Note: the PDK is modified. The flow below ran on IHP SG13G2 with a modified .lib file, in which the cells' delays, pin capacitances and power were randomly rescaled. The results are therefore not those of the original IHP SG13G2. The other PDK files (.lef, .gds, wire RC) are unchanged.

File: src/rtl/trace_reorder_ctrl_pkg.sv
// Shared trace event types and slot assignments for the reorder controller and its requesters.
package trace_reorder_ctrl_pkg;

    typedef enum logic [1:0] {
        TE_INVALID,
        TE_SWRITEBACK,
        TE_VWRITEBACK,
        TE_STORE
    } trace_event_type_t;

    // The top bit is left free for capture-side tagging; the controller never looks at it.
    typedef struct packed {
        logic              rsvd;
        trace_event_type_t ev_type;
        logic [60:0]       payload;
    } trace_event_t;

    localparam int TRACE_SLOT_MULTICYCLE = 0;
    localparam int TRACE_SLOT_MEM        = 3;
    localparam int TRACE_SLOT_SCYCLE     = 4;
    localparam int TRACE_SLOT_BRANCH     = 5;

    function automatic logic [15:0] sat_inc16(input logic [15:0] v);
        return (v == 16'hFFFF) ? v : v + 16'd1;
    endfunction

endpackage

File: src/rtl/trace_reorder_ctrl_if.sv
// Ordered trace event stream: valid/ready handshake out of the reorder controller.
interface trace_reorder_ctrl_if #(
    parameter int EVENT_WIDTH = 64
);
    logic                   out_valid;
    logic [EVENT_WIDTH-1:0] out_data;
    logic                   out_ready;

    modport master (output out_valid, output out_data, input out_ready);
    modport slave  (input out_valid, input out_data, output out_ready);
endinterface

File: src/rtl/trace_reorder_ctrl_fifo.sv
// Synchronous FIFO with a registered head word so the consumer sees stable data under backpressure.
module trace_fifo #(
    parameter int WIDTH = 64,
    parameter int DEPTH = 8,
    localparam int PTR_W = $clog2(DEPTH),
    localparam int CNT_W = PTR_W + 1
) (
    input  logic             clk,
    input  logic             reset,
    input  logic             push,
    input  logic [WIDTH-1:0] push_data,
    input  logic             pop,
    output logic             full,
    output logic             empty,
    output logic [CNT_W-1:0] count,
    output logic [WIDTH-1:0] head_data
);
    localparam logic [CNT_W-1:0] FULL_CNT = CNT_W'(DEPTH);

    logic [WIDTH-1:0] mem_q [DEPTH];
    logic [WIDTH-1:0] mem_d [DEPTH];
    logic [PTR_W-1:0] wr_ptr_q, wr_ptr_d, rd_ptr_q, rd_ptr_d;
    logic [CNT_W-1:0] cnt_q, cnt_d;
    logic [WIDTH-1:0] head_q, head_d;
    logic             do_push, do_pop;

    always_comb begin
        mem_d    = mem_q;
        wr_ptr_d = wr_ptr_q;
        rd_ptr_d = rd_ptr_q;
        cnt_d    = cnt_q;
        head_d   = head_q;
        do_pop   = pop && (cnt_q != '0);
        do_push  = push && ((cnt_q != FULL_CNT) || do_pop);
        if (do_push) begin
            mem_d[wr_ptr_q] = push_data;
            wr_ptr_d        = wr_ptr_q + 1'b1;
        end
        if (do_pop) rd_ptr_d = rd_ptr_q + 1'b1;
        case ({do_push, do_pop})
            2'b10:   cnt_d = cnt_q + 1'b1;
            2'b01:   cnt_d = cnt_q - 1'b1;
            default: cnt_d = cnt_q;
        endcase
        // Next head comes from the write port when it lands exactly where the read pointer goes.
        if (cnt_d == '0)                         head_d = '0;
        else if (do_push && rd_ptr_d == wr_ptr_q) head_d = push_data;
        else                                     head_d = mem_q[rd_ptr_d];
    end

    always_ff @(posedge clk) begin
        if (reset) begin
            wr_ptr_q <= '0;
            rd_ptr_q <= '0;
            cnt_q    <= '0;
            head_q   <= '0;
        end else begin
            wr_ptr_q <= wr_ptr_d;
            rd_ptr_q <= rd_ptr_d;
            cnt_q    <= cnt_d;
            head_q   <= head_d;
        end
    end

    always_ff @(posedge clk) mem_q <= mem_d;

    assign full      = (cnt_q == FULL_CNT);
    assign empty     = (cnt_q == '0);
    assign count     = cnt_q;
    assign head_data = head_q;
endmodule

File: src/rtl/trace_reorder_ctrl.sv
// Trace reorder queue: requesters insert at a fixed distance from the head, the queue shifts
// one slot per cycle, and the head drains into an output FIFO in issue order.
module trace_reorder_ctrl
    import trace_reorder_ctrl_pkg::*;
#(
    parameter int QUEUE_LEN   = 7,
    parameter int NUM_PORTS   = 3,
    parameter int EVENT_WIDTH = 64,
    parameter int FIFO_DEPTH  = 8,
    localparam int SLOT_W     = $clog2(QUEUE_LEN)
) (
    input  logic                         clk,
    input  logic                         reset,
    input  logic                         enable,
    input  logic [NUM_PORTS-1:0]         ins_en,
    input  logic [NUM_PORTS*SLOT_W-1:0]  ins_slot,
    input  logic [NUM_PORTS*EVENT_WIDTH-1:0] ins_data,
    input  logic                         cancel_en,
    input  logic [SLOT_W-1:0]            cancel_slot,
    trace_reorder_ctrl_if.master         out_if,
    output logic [15:0]                  drop_count,
    output logic                         error
);
    localparam logic [SLOT_W:0] QLEN  = (SLOT_W+1)'(QUEUE_LEN);
    localparam int              CNT_W = $clog2(FIFO_DEPTH) + 1;

    logic [QUEUE_LEN-1:0]   vld_q, vld_d;
    logic [EVENT_WIDTH-1:0] slot_q [QUEUE_LEN];
    logic [EVENT_WIDTH-1:0] slot_d [QUEUE_LEN];
    logic [15:0]            drop_q, drop_d;
    logic                   err_q, err_d;
    logic                   emit, pop, fifo_full, fifo_empty;
    logic [CNT_W-1:0]       fifo_cnt;

    assign emit = enable && vld_q[0];
    assign pop  = out_if.out_ready && (fifo_cnt != '0);

    always_comb begin
        vld_d  = '0;
        slot_d = slot_q;
        err_d  = err_q;
        drop_d = drop_q;
        if (emit && fifo_full && !pop) drop_d = sat_inc16(drop_q);
        if (enable) begin
            for (int i = 0; i < QUEUE_LEN - 1; i++) begin
                vld_d[i]  = vld_q[i+1];
                slot_d[i] = slot_q[i+1];
            end
            // Ports are visited low to high, so an earlier winner already occupies the slot.
            for (int p = 0; p < NUM_PORTS; p++) begin
                if (ins_en[p]) begin
                    if ({1'b0, ins_slot[p*SLOT_W +: SLOT_W]} >= QLEN) begin
                        err_d = 1'b1;
                    end else if (vld_d[ins_slot[p*SLOT_W +: SLOT_W]]) begin
                        err_d = 1'b1;
                    end else begin
                        vld_d[ins_slot[p*SLOT_W +: SLOT_W]]  = 1'b1;
                        slot_d[ins_slot[p*SLOT_W +: SLOT_W]] = ins_data[p*EVENT_WIDTH +: EVENT_WIDTH];
                    end
                end
            end
            if (cancel_en && ({1'b0, cancel_slot} < QLEN)) vld_d[cancel_slot] = 1'b0;
        end
    end

    always_ff @(posedge clk) begin
        if (reset) begin
            vld_q  <= '0;
            drop_q <= '0;
            err_q  <= 1'b0;
        end else begin
            vld_q  <= vld_d;
            drop_q <= drop_d;
            err_q  <= err_d;
        end
    end

    always_ff @(posedge clk) slot_q <= slot_d;

    trace_fifo #(.WIDTH(EVENT_WIDTH), .DEPTH(FIFO_DEPTH)) u_fifo (
        .clk       (clk),
        .reset     (reset),
        .push      (emit),
        .push_data (slot_q[0]),
        .pop       (pop),
        .full      (fifo_full),
        .empty     (fifo_empty),
        .count     (fifo_cnt),
        .head_data (out_if.out_data)
    );

    assign out_if.out_valid = !fifo_empty;
    assign drop_count       = drop_q;
    assign error            = err_q;
endmodule

File: src/flat_wrapper.sv
// flat-port wrapper written by rule: the top's interface ports become plain ports
module trace_reorder_ctrl_flat import trace_reorder_ctrl_pkg::*;
#(
    parameter int QUEUE_LEN   = 7,
    parameter int NUM_PORTS   = 3,
    parameter int EVENT_WIDTH = 64,
    parameter int FIFO_DEPTH  = 8,
    localparam int SLOT_W     = $clog2(QUEUE_LEN)
)
  (clk, reset, enable, ins_en, ins_slot, ins_data, cancel_en, cancel_slot, drop_count, error, out_if_out_valid, out_if_out_data, out_if_out_ready);
  trace_reorder_ctrl_if #(.EVENT_WIDTH(EVENT_WIDTH)) out_if_i ();
  input  logic clk;
  input  logic reset;
  input  logic enable;
  input  logic [NUM_PORTS-1:0] ins_en;
  input  logic [NUM_PORTS*SLOT_W-1:0] ins_slot;
  input  logic [NUM_PORTS*EVENT_WIDTH-1:0] ins_data;
  input  logic cancel_en;
  input  logic [SLOT_W-1:0] cancel_slot;
  output logic [15:0] drop_count;
  output logic error;
  output wire logic [$bits(out_if_i.out_valid)-1:0] out_if_out_valid;
  output wire logic [$bits(out_if_i.out_data)-1:0] out_if_out_data;
  input wire logic [$bits(out_if_i.out_ready)-1:0] out_if_out_ready;
  assign out_if_out_valid = out_if_i.out_valid;
  assign out_if_out_data = out_if_i.out_data;
  assign out_if_i.out_ready = out_if_out_ready;
  trace_reorder_ctrl #(.QUEUE_LEN(QUEUE_LEN), .NUM_PORTS(NUM_PORTS), .EVENT_WIDTH(EVENT_WIDTH), .FIFO_DEPTH(FIFO_DEPTH)) u_core (.clk(clk), .reset(reset), .enable(enable), .ins_en(ins_en), .ins_slot(ins_slot), .ins_data(ins_data), .cancel_en(cancel_en), .cancel_slot(cancel_slot), .out_if(out_if_i), .drop_count(drop_count), .error(error));
endmodule
File: config.mk
export PLATFORM = ihp-sg13g2
export DESIGN_NAME = trace_reorder_ctrl_flat
export DESIGN_NICKNAME = d
export VERILOG_FILES = /design/src/rtl/trace_reorder_ctrl_pkg.sv /design/src/rtl/trace_reorder_ctrl_if.sv /design/src/rtl/trace_reorder_ctrl_fifo.sv /design/src/rtl/trace_reorder_ctrl.sv /design/src/flat_wrapper.sv
export SDC_FILE = /design/constraint.sdc
export NUM_CORES = 2
export LEC_CHECK = 0
export BUFFER_PORTS_ARGS = -buffer_cell sg13g2_buf_2
export CAP_MARGIN = 30
export CELL_PAD_IN_SITES_DETAIL_PLACEMENT = 1
export CELL_PAD_IN_SITES_GLOBAL_PLACEMENT = 2
export CORE_ASPECT_RATIO = 1.5
export CORE_UTILIZATION = 47
export CTS_CLUSTER_SIZE = 5
export DETAILED_ROUTE_END_ITERATION = 16
export LIB_FILES = /design/modified/sg13g2_stdcell_typ_1p20V_25C.lib
export PLACE_DENSITY = 0.87
export SETUP_SLACK_MARGIN = 0.3
export SLEW_MARGIN = 25
export SYNTH_ARGS = -nofsm -noshare
export SYNTH_HDL_FRONTEND = slang
export SYNTH_SLANG_ARGS = --single-unit
File: constraint.sdc
create_clock -name clk -period 6.6 [get_ports clk]
set_input_delay 1.32 -clock clk [delete_from_list [all_inputs] [get_ports clk]]
set_output_delay 1.32 -clock clk [all_outputs]
set_load 0.005 [all_outputs]
File: ihp-sg13g2_excerpts/config.mk
# From ihp-sg13g2/config.mk (excerpt)
# The design's config.mk overrides what is set with ?=.
export DONT_USE_CELLS += \
sg13g2_lgcp_1 \
sg13g2_sighold \
sg13g2_slgcp_1 \
sg13g2_dfrbp_2
export IO_PLACER_V ?= Metal2
export IO_PLACER_H ?= Metal3
export CORE_MARGIN ?= 17.5
export PLACE_DENSITY ?= 0.65
export MIN_ROUTING_LAYER    ?= Metal2
export MAX_ROUTING_LAYER    ?= Metal5
File: ihp-sg13g2_excerpts/tech.lef
# From ihp-sg13g2/lef/sg13g2_tech.lef (excerpt)
LAYER Metal1
  TYPE ROUTING ;
  DIRECTION HORIZONTAL ;
  PITCH 0.42 ;
  WIDTH 0.16 ;
END Metal1
LAYER Metal2
  TYPE ROUTING ;
  DIRECTION VERTICAL ;
  PITCH 0.48 ;
  WIDTH 0.20 ;
END Metal2
LAYER Metal3
  TYPE ROUTING ;
  DIRECTION HORIZONTAL ;
  PITCH 0.42 ;
  WIDTH 0.20 ;
END Metal3
LAYER Metal4
  TYPE ROUTING ;
  DIRECTION VERTICAL ;
  PITCH 0.48 ;
  WIDTH 0.20 ;
END Metal4
LAYER Metal5
  TYPE ROUTING ;
  DIRECTION HORIZONTAL ;
  PITCH 0.42 ;
  WIDTH 0.20 ;
END Metal5
# From ihp-sg13g2/lef/sg13g2_stdcell.lef (excerpt)
SITE CoreSite
  CLASS CORE ;
  SIZE 0.48 BY 3.78 ;
END CoreSite
File: ihp-sg13g2_excerpts/setRC.tcl
# From ihp-sg13g2/setRC.tcl (excerpt)
# kohm/um and pF/um, for estimates until the routed wires are extracted.
set_layer_rc -layer Metal2 -resistance 2.53519E-03 -capacitance 1.69121E-04
set_layer_rc -layer Metal3 -resistance 1.54329E-03 -capacitance 1.82832E-04
set_layer_rc -layer Metal4 -resistance 6.31424E-04 -capacitance 1.66454E-04
set_layer_rc -layer Metal5 -resistance 6.84051E-04 -capacitance 8.57431E-05
set_wire_rc -signal -resistance 2.07259E-03 -capacitance 1.73072E-04
set_wire_rc -clock -resistance 2.48603E-03 -capacitance 1.44812E-04
File: ihp-sg13g2_excerpts/modified/cells.lib
/* Modified .lib (not the original IHP SG13G2 values) */
/* An excerpt, not the whole library; the values are the modified ones that the flow read. Cells:
   for some kinds of gate, the type with the most total area after synthesis. Some cells of the
   worst setup path after synthesis are included. Delay tables are given for some arcs of that path,
   cut to the rows and columns near its slews and loads. The other tables are samples, cut to their
   first index points. Everything else is left out. */
/* /design/modified/sg13g2_stdcell_typ_1p20V_25C.lib (modified) */
library (sg13g2_stdcell_typ_1p20V_25C) {
  delay_model : table_lookup;
  capacitive_load_unit (1,pf);
  leakage_power_unit : "1pW";
  time_unit : "1ns";
  voltage_unit : "1V";
  nom_voltage : 1.2;
  power_lut_template (POWER_7x7ds1) {
    variable_1 : input_transition_time;
    variable_2 : total_output_net_capacitance;
  }
  lu_table_template (TIMING_DELAY_7x7ds1) {
    variable_1 : input_net_transition;
    variable_2 : total_output_net_capacitance;
  }
  power_lut_template (passive_POWER_7x1ds1) {
    variable_1 : input_transition_time;
  }
  cell (sg13g2_a21oi_1) {
    area : 9.072;
    cell_leakage_power : 137.372;
    pin (Y) {
      direction : "output";
      function : "!((A1*A2)+B1)";
      max_capacitance : 0.3;
      timing () {
        related_pin : "A1";
        timing_sense : negative_unate;
        timing_type : combinational;
        cell_rise (TIMING_DELAY_7x7ds1) {
          index_1 ("0.0186, 0.0966, 0.174");
          index_2 ("0.001, 0.0234, 0.039");
          values ( \
            "0.0516012, 0.196573, 0.29561", \
            "0.0799126, 0.232278, 0.331781", \
            "0.0954103, 0.262297, 0.363066" \
          );
        }
      }
      internal_power () {
        related_pin : "B1";
        rise_power (POWER_7x7ds1) {
          index_1 ("0.0186, 0.0966, 0.174");
          index_2 ("0.001, 0.0234");
          values ( \
            "0.00293236, 0.00351742", \
            "0.00285463, 0.00319201", \
            "0.00305599, 0.00309192" \
          );
        }
      }
    }
    pin (A1) {
      direction : "input";
      capacitance : 0.002381;
    }
    pin (A2) {
      direction : "input";
      capacitance : 0.0024091;
    }
    pin (B1) {
      direction : "input";
      capacitance : 0.00227385;
    }
  }
  cell (sg13g2_and2_1) {
    area : 9.072;
    cell_leakage_power : 206.415;
    pin (X) {
      direction : "output";
      function : "(A*B)";
      max_capacitance : 0.3;
      timing () {
        related_pin : "A";
        timing_sense : positive_unate;
        timing_type : combinational;
        cell_rise (TIMING_DELAY_7x7ds1) {
          index_1 ("0.0186, 0.0966, 0.174");
          index_2 ("0.001, 0.0234");
          values ( \
            "0.0749162, 0.152643", \
            "0.111291, 0.190117", \
            "0.13516, 0.21492" \
          );
        }
      }
    }
    pin (A) {
      direction : "input";
      capacitance : 0.00172894;
    }
    pin (B) {
      direction : "input";
      capacitance : 0.00172456;
    }
  }
  cell (sg13g2_buf_1) {
    area : 7.2576;
    cell_leakage_power : 134.587;
    pin (X) {
      direction : "output";
      function : "A";
      max_capacitance : 0.3;
    }
    pin (A) {
      direction : "input";
      capacitance : 0.00230866;
    }
  }
  cell (sg13g2_buf_2) {
    area : 9.072;
    pin (X) {
      direction : "output";
      function : "A";
      max_capacitance : 0.6;
      timing () {
        related_pin : "A";
        timing_sense : positive_unate;
        timing_type : combinational;
        cell_rise (TIMING_DELAY_7x7ds1) {
          index_1 ("0.174, 0.3294");
          index_2 ("0.0468, 0.078, 0.1296");
          values ( \
            "0.344676, 0.423926, 0.554227", \
            "0.415788, 0.493746, 0.62329" \
          );
        }
        cell_fall (TIMING_DELAY_7x7ds1) {
          index_1 ("0.0186, 0.0966, 0.174");
          index_2 ("0.001, 0.0468");
          values ( \
            "0.110496, 0.221848", \
            "0.176165, 0.28987", \
            "0.219339, 0.336492" \
          );
        }
      }
    }
    pin (A) {
      direction : "input";
      capacitance : 0.00267165;
    }
  }
  cell (sg13g2_buf_4) {
    area : 14.5152;
    pin (X) {
      direction : "output";
      function : "A";
      max_capacitance : 1.2;
      timing () {
        related_pin : "A";
        timing_sense : positive_unate;
        timing_type : combinational;
        cell_fall (TIMING_DELAY_7x7ds1) {
          index_1 ("0.0186, 0.0966, 0.174");
          index_2 ("0.001, 0.0936");
          values ( \
            "0.113025, 0.229229", \
            "0.18072, 0.29875", \
            "0.22539, 0.347196" \
          );
        }
      }
    }
    pin (A) {
      direction : "input";
      capacitance : 0.00377619;
    }
  }
  cell (sg13g2_buf_8) {
    area : 23.5872;
    pin (X) {
      direction : "output";
      function : "A";
      max_capacitance : 2.4;
      timing () {
        related_pin : "A";
        timing_sense : positive_unate;
        timing_type : combinational;
        cell_rise (TIMING_DELAY_7x7ds1) {
          index_1 ("0.0966, 0.174, 0.3294, 0.6408");
          index_2 ("0.001, 0.1872");
          values ( \
            "0.169558, 0.303528", \
            "0.21408, 0.351603", \
            "0.278458, 0.424059", \
            "0.36722, 0.530118" \
          );
        }
      }
    }
    pin (A) {
      direction : "input";
      capacitance : 0.0087371;
    }
  }
  cell (sg13g2_dfrbpq_1) {
    area : 48.9888;
    cell_leakage_power : 801.51;
    pin (Q) {
      direction : "output";
      function : "IQ";
      max_capacitance : 0.3;
      timing () {
        related_pin : "CLK";
        timing_sense : non_unate;
        timing_type : rising_edge;
        cell_rise (TIMING_DELAY_7x7ds1) {
          index_1 ("0.0186, 0.0966, 0.174");
          index_2 ("0.001, 0.0234, 0.039");
          values ( \
            "0.201642, 0.285807, 0.341685", \
            "0.250109, 0.335016, 0.391043", \
            "0.283222, 0.367973, 0.423986" \
          );
        }
      }
    }
    pin (CLK) {
      direction : "input";
      capacitance : 0.00243732;
      internal_power () {
        rise_power (passive_POWER_7x1ds1) {
          index_1 ("0.0186, 0.0966");
          values ( \
            "0.0140294, 0.0135388" \
          );
        }
      }
    }
    pin (D) {
      direction : "input";
      capacitance : 0.00124927;
    }
    pin (RESET_B) {
      direction : "input";
      capacitance : 0.00447626;
    }
    ff (IQ,IQN) {
      clear : "RESET_B'";
      clocked_on : "CLK";
      next_state : "D";
    }
  }
  cell (sg13g2_inv_1) {
    area : 5.4432;
    cell_leakage_power : 114.666;
    pin (Y) {
      direction : "output";
      function : "!(A)";
      max_capacitance : 0.3;
      timing () {
        related_pin : "A";
        timing_sense : negative_unate;
        timing_type : combinational;
        cell_rise (TIMING_DELAY_7x7ds1) {
          index_1 ("0.0186, 0.0966, 0.174");
          index_2 ("0.001, 0.0234, 0.039");
          values ( \
            "0.020976, 0.0865948, 0.1307", \
            "0.0406301, 0.129927, 0.175789", \
            "0.0504485, 0.164251, 0.215462" \
          );
        }
      }
    }
    pin (A) {
      direction : "input";
      capacitance : 0.00215059;
    }
  }
  cell (sg13g2_mux2_1) {
    area : 18.144;
    cell_leakage_power : 445.874;
    pin (X) {
      direction : "output";
      function : "(!S*A0)+(S*A1)";
      max_capacitance : 0.3;
      timing () {
        related_pin : "A1";
        timing_sense : positive_unate;
        timing_type : combinational;
        cell_fall (TIMING_DELAY_7x7ds1) {
          index_1 ("0.0186, 0.0966");
          index_2 ("0.001, 0.0234, 0.039");
          values ( \
            "0.15616, 0.276546, 0.336949", \
            "0.207167, 0.329144, 0.38986" \
          );
        }
      }
      internal_power () {
        related_pin : "S";
        rise_power (POWER_7x7ds1) {
          index_1 ("0.0186, 0.0966, 0.174");
          index_2 ("0.001, 0.0234, 0.039");
          values ( \
            "0.014069, 0.0146589, 0.0147015", \
            "0.0139274, 0.0144874, 0.014578", \
            "0.0138791, 0.0143293, 0.0144248" \
          );
        }
      }
    }
    pin (A0) {
      direction : "input";
      capacitance : 0.00258591;
    }
    pin (A1) {
      direction : "input";
      capacitance : 0.00268269;
    }
    pin (S) {
      direction : "input";
      capacitance : 0.00469679;
    }
  }
  cell (sg13g2_nand2_1) {
    area : 7.2576;
    cell_leakage_power : 95.8698;
    pin (Y) {
      direction : "output";
      function : "!(A*B)";
      max_capacitance : 0.3;
      timing () {
        related_pin : "A";
        timing_sense : negative_unate;
        timing_type : combinational;
        cell_rise (TIMING_DELAY_7x7ds1) {
          index_1 ("0.0186, 0.0966, 0.174");
          index_2 ("0.001, 0.0234, 0.039");
          values ( \
            "0.0343042, 0.131159, 0.196445", \
            "0.0659955, 0.195565, 0.263179", \
            "0.0818107, 0.246595, 0.322285" \
          );
        }
      }
    }
    pin (A) {
      direction : "input";
      capacitance : 0.00251076;
    }
    pin (B) {
      direction : "input";
      capacitance : 0.00259096;
    }
  }
  cell (sg13g2_nor2_1) {
    area : 7.2576;
    cell_leakage_power : 145.945;
    pin (Y) {
      direction : "output";
      function : "!(A+B)";
      max_capacitance : 0.3;
    }
    pin (A) {
      direction : "input";
      capacitance : 0.00273661;
    }
    pin (B) {
      direction : "input";
      capacitance : 0.00262715;
    }
  }
  cell (sg13g2_nor4_1) {
    area : 10.8864;
    pin (Y) {
      direction : "output";
      function : "!(A+B+C+D)";
      max_capacitance : 0.3;
      timing () {
        related_pin : "B";
        timing_sense : negative_unate;
        timing_type : combinational;
        cell_rise (TIMING_DELAY_7x7ds1) {
          index_1 ("0.0186, 0.0966, 0.174");
          index_2 ("0.001, 0.0234");
          values ( \
            "0.180886, 0.61584", \
            "0.221737, 0.658694", \
            "0.249056, 0.692931" \
          );
        }
      }
    }
    pin (A) {
      direction : "input";
      capacitance : 0.00268807;
    }
    pin (B) {
      direction : "input";
      capacitance : 0.0027027;
    }
    pin (C) {
      direction : "input";
      capacitance : 0.0026751;
    }
    pin (D) {
      direction : "input";
      capacitance : 0.00254933;
    }
  }
  cell (sg13g2_o21ai_1) {
    area : 9.072;
    cell_leakage_power : 216.554;
    pin (Y) {
      direction : "output";
      function : "!((A1+A2)*B1)";
      max_capacitance : 0.3;
      timing () {
        related_pin : "A1";
        timing_sense : negative_unate;
        timing_type : combinational;
        cell_rise (TIMING_DELAY_7x7ds1) {
          index_1 ("0.0186, 0.0966");
          index_2 ("0.001, 0.0234, 0.039");
          values ( \
            "0.0775361, 0.259407, 0.383941", \
            "0.110604, 0.296997, 0.42186" \
          );
        }
      }
    }
    pin (A1) {
      direction : "input";
      capacitance : 0.0028321;
    }
    pin (A2) {
      direction : "input";
      capacitance : 0.0028061;
    }
    pin (B1) {
      direction : "input";
      capacitance : 0.00269609;
    }
  }
  cell (sg13g2_or2_1) {
    area : 9.072;
    cell_leakage_power : 139.023;
    pin (X) {
      direction : "output";
      function : "(A+B)";
      max_capacitance : 0.3;
      timing () {
        related_pin : "A";
        timing_sense : positive_unate;
        timing_type : combinational;
        cell_rise (TIMING_DELAY_7x7ds1) {
          index_1 ("0.0186, 0.0966, 0.174");
          index_2 ("0.001, 0.0234");
          values ( \
            "0.0569304, 0.123564", \
            "0.0944657, 0.161628", \
            "0.118672, 0.186713" \
          );
        }
      }
    }
    pin (A) {
      direction : "input";
      capacitance : 0.00214781;
    }
    pin (B) {
      direction : "input";
      capacitance : 0.00199849;
    }
  }
  cell (sg13g2_tiehi) {
    area : 7.2576;
    cell_leakage_power : 119.036;
    pin (L_HI) {
      direction : "output";
      function : "1";
    }
  }
  cell (sg13g2_xor2_1) {
    area : 14.5152;
    cell_leakage_power : 232.869;
    pin (X) {
      direction : "output";
      function : "(A^B)";
      max_capacitance : 0.3;
      timing () {
        related_pin : "A";
        timing_sense : non_unate;
        timing_type : combinational;
        cell_rise (TIMING_DELAY_7x7ds1) {
          index_1 ("0.0186, 0.0966, 0.174");
          index_2 ("0.001, 0.0234, 0.039");
          values ( \
            "0.0857403, 0.278374, 0.410308", \
            "0.127516, 0.3267, 0.459063", \
            "0.153081, 0.36738, 0.500852" \
          );
        }
      }
    }
    pin (A) {
      direction : "input";
      capacitance : 0.00476857;
    }
    pin (B) {
      direction : "input";
      capacitance : 0.00426256;
    }
  }
}
Results with the modified .lib:
# --- Cells and area after synthesis, for the excerpt's cell types ---
synth_cell_usage:
  columns: ["cell_type", "n", "area_um2"]
  rows:
  - ["dfrbpq_1", 1058, 51830.2]
  - ["mux2_1", 1418, 25728.2]
  - ["a21oi_1", 599, 5434.1]
  - ["buf_1", 445, 3229.6]
  - ["and2_1", 339, 3075.4]
  - ["nor2_1", 353, 2561.9]
  - ["o21ai_1", 271, 2458.5]
  - ["nand2_1", 285, 2068.4]
  - ["buf_2", 208, 1887.0]
  - ["buf_4", 113, 1640.2]
  - ["buf_8", 23, 542.5]
  - ["inv_1", 74, 402.8]
  - ["xor2_1", 12, 174.2]
  - ["nor4_1", 8, 87.1]
  - ["or2_1", 9, 81.6]
  - ["tiehi", 1, 7.3]
  - ["other types (21)", 641, 9004.8]
  - ["all cells", 5857, 110213.8]

# --- Worst setup path after synthesis, arc by arc ---
# No wires, ideal clock.
synth_launch:
  path_kind: "input port to flip-flop"
  input_arrival_ns: 1.3200
synth_arcs:
  columns: ["cell_type", "pins", "edge_in_out", "in_slew_ns", "fanout", "load_cap_pF", "arc_delay_ns", "out_arrival_ns"]
  rows:
  - ["buf_2", "A->X", "fall->fall", 0.0000, 3, 0.0087, 0.1136, 1.4336]
  - ["buf_4", "A->X", "fall->fall", 0.0477, 10, 0.0309, 0.1761, 1.6096]
  - ["nor4_1", "B->Y", "fall->rise", 0.0705, 1, 0.0027, 0.2415, 1.8511]
  - ["buf_2", "A->X", "rise->rise", 0.1890, 10, 0.0723, 0.4161, 2.2672]
  - ["buf_8", "A->X", "rise->rise", 0.2832, 10, 0.0474, 0.2950, 2.5622]
  - ["mux2_1", "S->X", "rise->fall", 0.0864, 1, 0.0026, 0.2777, 2.8399]
  - ["mux2_1", "A1->X", "fall->fall", 0.0591, 1, 0.0026, 0.1915, 3.0314]
  - ["mux2_1", "A1->X", "fall->fall", 0.0589, 1, 0.0026, 0.1914, 3.2228]
  - ["mux2_1", "A1->X", "fall->fall", 0.0576, 1, 0.0013, 0.1831, 3.4059]
synth_capture:
  arrival_time_ns: 3.4059
  required_time_ns: 6.4341
  slack_ns: 3.0282

Results with the modified .lib:
==> impl_metrics.py <==
metrics = {
    "timing": {
        "finalHoldViolCount": 0,
        "period_minus_slack_ns": 4.34,
        "finalClockSkew_ns": 0.0336,
        "post-route-worst-setup-slack_ns": 2.26,
        "final_min_period_over_clock_period_pct": 65.7,
        "slew_viol_final": 0,
        "worst_slew_pin_slew_ns": 1.48,
        "number_of_max_fanout_violations_in_the_final_report": 1,
        "report.final.setup_viol": 0,
        "max_slew_margin_pct": 40.9,
        "fmax_ghz": 0.230,
        "hold-worst-slack_ns": 0.377,
        "fin_setup_tns_ns": 0,
        "rsz0062_at_grt": "no",
    },
    "placed_design": {
        "postPlaceCellArea_sq_um": 119000,
        "half_perimeter_wire_length_after_detailed_placement_microns": 197000,
        "post_placement_worst_setup_slack_ns": 1.35,
        "finalWeightedCongestion": 0.515,
        "placement.io_buffers": 293,
    },
    "setup_path": {
        "cp-start-kind": "input pin",
        "endpoint_kind": "register",
        "worstPathArrival_ns": 5.03,
        "slowest_library_cell_on_the_worst_path": "sg13g2_a221oi_1",
        "crit_buf_inv": 6,
        "worst_path_largest_cell_delay_ns": 0.82,
        "timing.critical_path.cells": "buf_2, buf_1, buf_1, and3_1, o21ai_1, a221oi_1, buf_1, buf_1, buf_1, nor2_1, a221oi_1",
        "critical_path_required_ns": 7.29,
        "worst-setup-path-type": "in2reg",
        "cp_top_family": "buffers and inverters",
        "crit_fanout": 8,
        "cp_common_cell": "sg13g2_buf_1",
    },
    "route": {
        "via_count": 45900,
        "dr.first_iter.drc_count": 2285,
        "detailedRoute.firstPassIterationCount": 5,
        "final_antenna_net_count": 0,
        "avgRoutedWirePerCell_microns": 34.5,
        "drcViolationCount": 0,
        "drt-total-wl_microns": 255000,
        "route.detailed.vias_per_inst": 6.20,
    },
    "pwr": {
        "design_power_total_mw": 28.3,
        "fraction_of_power_consumed_by_sequential_logic_pct": 44.7,
        "total_leakage_power_nw": 12600,
        "cellPowerDensity_nw_per_um2": 215,
        "share_of_power_burned_in_combinational_logic_pct": 10.7,
        "clock_power_share_pct": 44.7,
        "power_switching_mw": 4.07,
        "p_int_mw": 24.2,
        "max-vdd-ir-drop_uv": 4240,
        "power.switching_fraction_pct": 14.4,
    },
    "global_route": {
        "grt.overflow.total": 0,
        "global_router_s_overall_resource_usage_pct": 12.0,
        "grt_antenna_before_repair": 3,
        "maximum_number_of_pins_on_one_net_before_global_route_repair": 17,
        "grt_pass1_wl_microns": 382000,
        "number_of_global_route_vias_before_repair": 48900,
    },
    "die": {
        "pin_count": 294,
        "fp-row-count": 156,
        "dieHeight_microns": 628,
        "effective_utilization_at_floorplan_pct": 47.3,
        "die_outline_area_sq_um": 270000,
        "fp.dieW_microns": 430,
        "n_tap_cell": 0,
        "core_region_area_sq_um": 233000,
    },
    "worst_hold_path": {
        "worst_hold_path_type": "reg2reg",
    },
    "synth": {
        "syn_area_per_cell_sq_um": 18.8,
        "synth_area_leaders": "sg13g2_dfrbpq_1 (47%), sg13g2_mux2_1 (23%), sg13g2_a21oi_1 (4.9%)",
        "synth_warnings": 1,
        "synth.largest_area_cell": "sg13g2_dfrbpq_1",
        "netlist_area_sq_um": 110000,
        "yosysSeqAreaShare_pct": 47.0,
        "yosysUniqueCellTypes": 37,
        "postSynthRegisterBits": 1058,
        "yosys.area.top_type_share_pct": 47.0,
        "synthCells": 5857,
    },
    "clocking": {
        "cts_hold_buffers": 0,
        "cts_tree": "done",
        "clock_tree.buffer_depth": 4,
        "cts_resized": 0,
        "tritoncts.num_buffers": 261,
        "postCtsSetupBuffers": 0,
        "clkSinkCount": 1058,
        "clk_root_buffer_cell": "sg13g2_buf_16",
        "cts.htree.levels": 5,
        "worst_setup_hold_path_clk_slew_ns": 0.04,
        "clkLatencyLatePin_ns": 0.92,
    },
    "flow_run": {
        "drv.max_cap_violation_count": 0,
    },
    "cells_and_area": {
        "finish.instance_area_sq_um": 131000,
        "final_cell_mix": "sg13g2_mux2_1 (1,418), sg13g2_dfrbpq_1 (1,058), sg13g2_tiehi (1,058)",
        "num-nets-final": 7609,
        "area_delta_synth_final_pct": 19.1,
        "layout_commonest_cell": "sg13g2_mux2_1",
        "ratio_of_cells_with_drive_above_1_in_the_final_layout_pct": 8.80,
        "antennaDiodeCount": 0,
    },
    "outcome": {
        "outcome": "finished, violations left",
        "violated_checks": "max-fanout violations",
    },
}
-- through the flow --
step | util, % | instances
final | 56.3 | 7408
after global routing | 56.3 | 7408
after CTS | 56.3 | 7408
after detailed placement | 51.0 | 7134
after global placement | 51.0 | 7134
after floorplan | - | 6914
-- cells by family after synthesis --
| kind of cell | Yosys count | synth area share [%] |
|---|---|---|
| multiplexers | 1481 | 25.5 |
| AND/OR/NAND/NOR | 1221 | 9.15 |
| AO/OA/AOI/OAI | 1212 | 11.0 |
| flip-flops | 1058 | 47.0 |
| buffers and inverters | 865 | 7.04 |
| XOR/XNOR | 19 | 0.250 |
| other | 1 | 0.00659 |
-- Yosys cell counts --
| cell type | number |
|---|---|
| sg13g2_and4_1 | 5 |
| sg13g2_nand3_1 | 86 |
| sg13g2_nor4_1 | 8 |
| sg13g2_buf_2 | 208 |
| sg13g2_or2_1 | 9 |
| sg13g2_xnor2_1 | 7 |
| sg13g2_nor3_1 | 8 |
| sg13g2_or3_1 | 3 |
| sg13g2_a21o_1 | 3 |
| sg13g2_nor2b_1 | 83 |
| sg13g2_nand4_1 | 12 |
| sg13g2_or4_1 | 1 |
| sg13g2_mux4_1 | 63 |
| sg13g2_and3_1 | 7 |
| sg13g2_nand2_1 | 285 |
| sg13g2_and2_1 | 339 |
| sg13g2_buf_16 | 1 |
| sg13g2_buf_8 | 23 |
| sg13g2_a22oi_1 | 195 |
| sg13g2_mux2_1 | 1418 |
| sg13g2_nor2_2 | 1 |
| sg13g2_inv_2 | 1 |
| sg13g2_inv_1 | 74 |
| sg13g2_and3_2 | 1 |
| sg13g2_tiehi | 1 |
| sg13g2_nor4_2 | 2 |
| sg13g2_a21oi_2 | 1 |
| sg13g2_nand2b_1 | 11 |
| sg13g2_xor2_1 | 12 |
| sg13g2_buf_4 | 113 |
| sg13g2_o21ai_1 | 271 |
| sg13g2_nand3b_1 | 7 |
| sg13g2_buf_1 | 445 |
| sg13g2_nor2_1 | 353 |
| sg13g2_dfrbpq_1 | 1058 |
| sg13g2_a221oi_1 | 143 |
| sg13g2_a21oi_1 | 599 |
-- area by class of cell --
| cell class | instances | area (sq um) |
|---|---|---|
| fill | 14400 | 102000 |
| sequential | 1058 | 51800 |
| multi-input combinational | 3933 | 50600 |
| clock buffer | 273 | 12400 |
| timing repair buffer | 1010 | 8310 |
| tie | 1058 | 7680 |
| inverter | 75 | 410 |
| clock inverter | 1 | 7.26 |
-- state kept, by name (all words and copies together) (netlist names) --
register,cells
u_core.drop_count,16
u_core.u_fifo.head_data,64
u_core.u_fifo.mem_q,512
u_core.u_fifo.wr_ptr_q,3
u_core.slot_q,448
u_core.vld_q,7
u_core.u_fifo.count,4
u_core.u_fifo.rd_ptr_q,3
u_core.error,1
-- metal layers --
layer	wire length, microns	part of all wire (%)	track usage, %
Metal5	28	0.011	0
Metal3	108000	42	18.6
Metal2	142000	56	30.1
Metal4	4700	1.8	0.152
-- tightest hold or removal path, cell delays in order, from the launching register on --
cell and delay (ns):
sg13g2_dfrbpq_1 0.23, sg13g2_nand2_1 0.06, sg13g2_o21ai_1 0.05
-- power groups by stage --
stage	registers (mW)	clock network, mW	logic (mW)
after floorplan	12.5	0	2.45
after global placement	12.8	0	2.91
after detailed placement	12.8	0	2.98
after CTS	12.6	12.7	3.01
after global routing	12.7	12.9	3.28
final	12.6	12.6	3.01
-- path summary, 6_finish.rpt --
kind         cells past startpoint                          end                    from  slack, ns
max                             11  u_core.u_fifo.head_data[51]        out_if_out_ready       2.26
min                              2            u_core.slot_q[44]       u_core.slot_q[44]       0.38
max reg2reg                     11  u_core.u_fifo.head_data[51]  u_core.u_fifo.count[0]       2.39
min reg2reg                      2            u_core.slot_q[44]       u_core.slot_q[44]       0.38
Note: power is estimated with default switching activity, not from simulation.
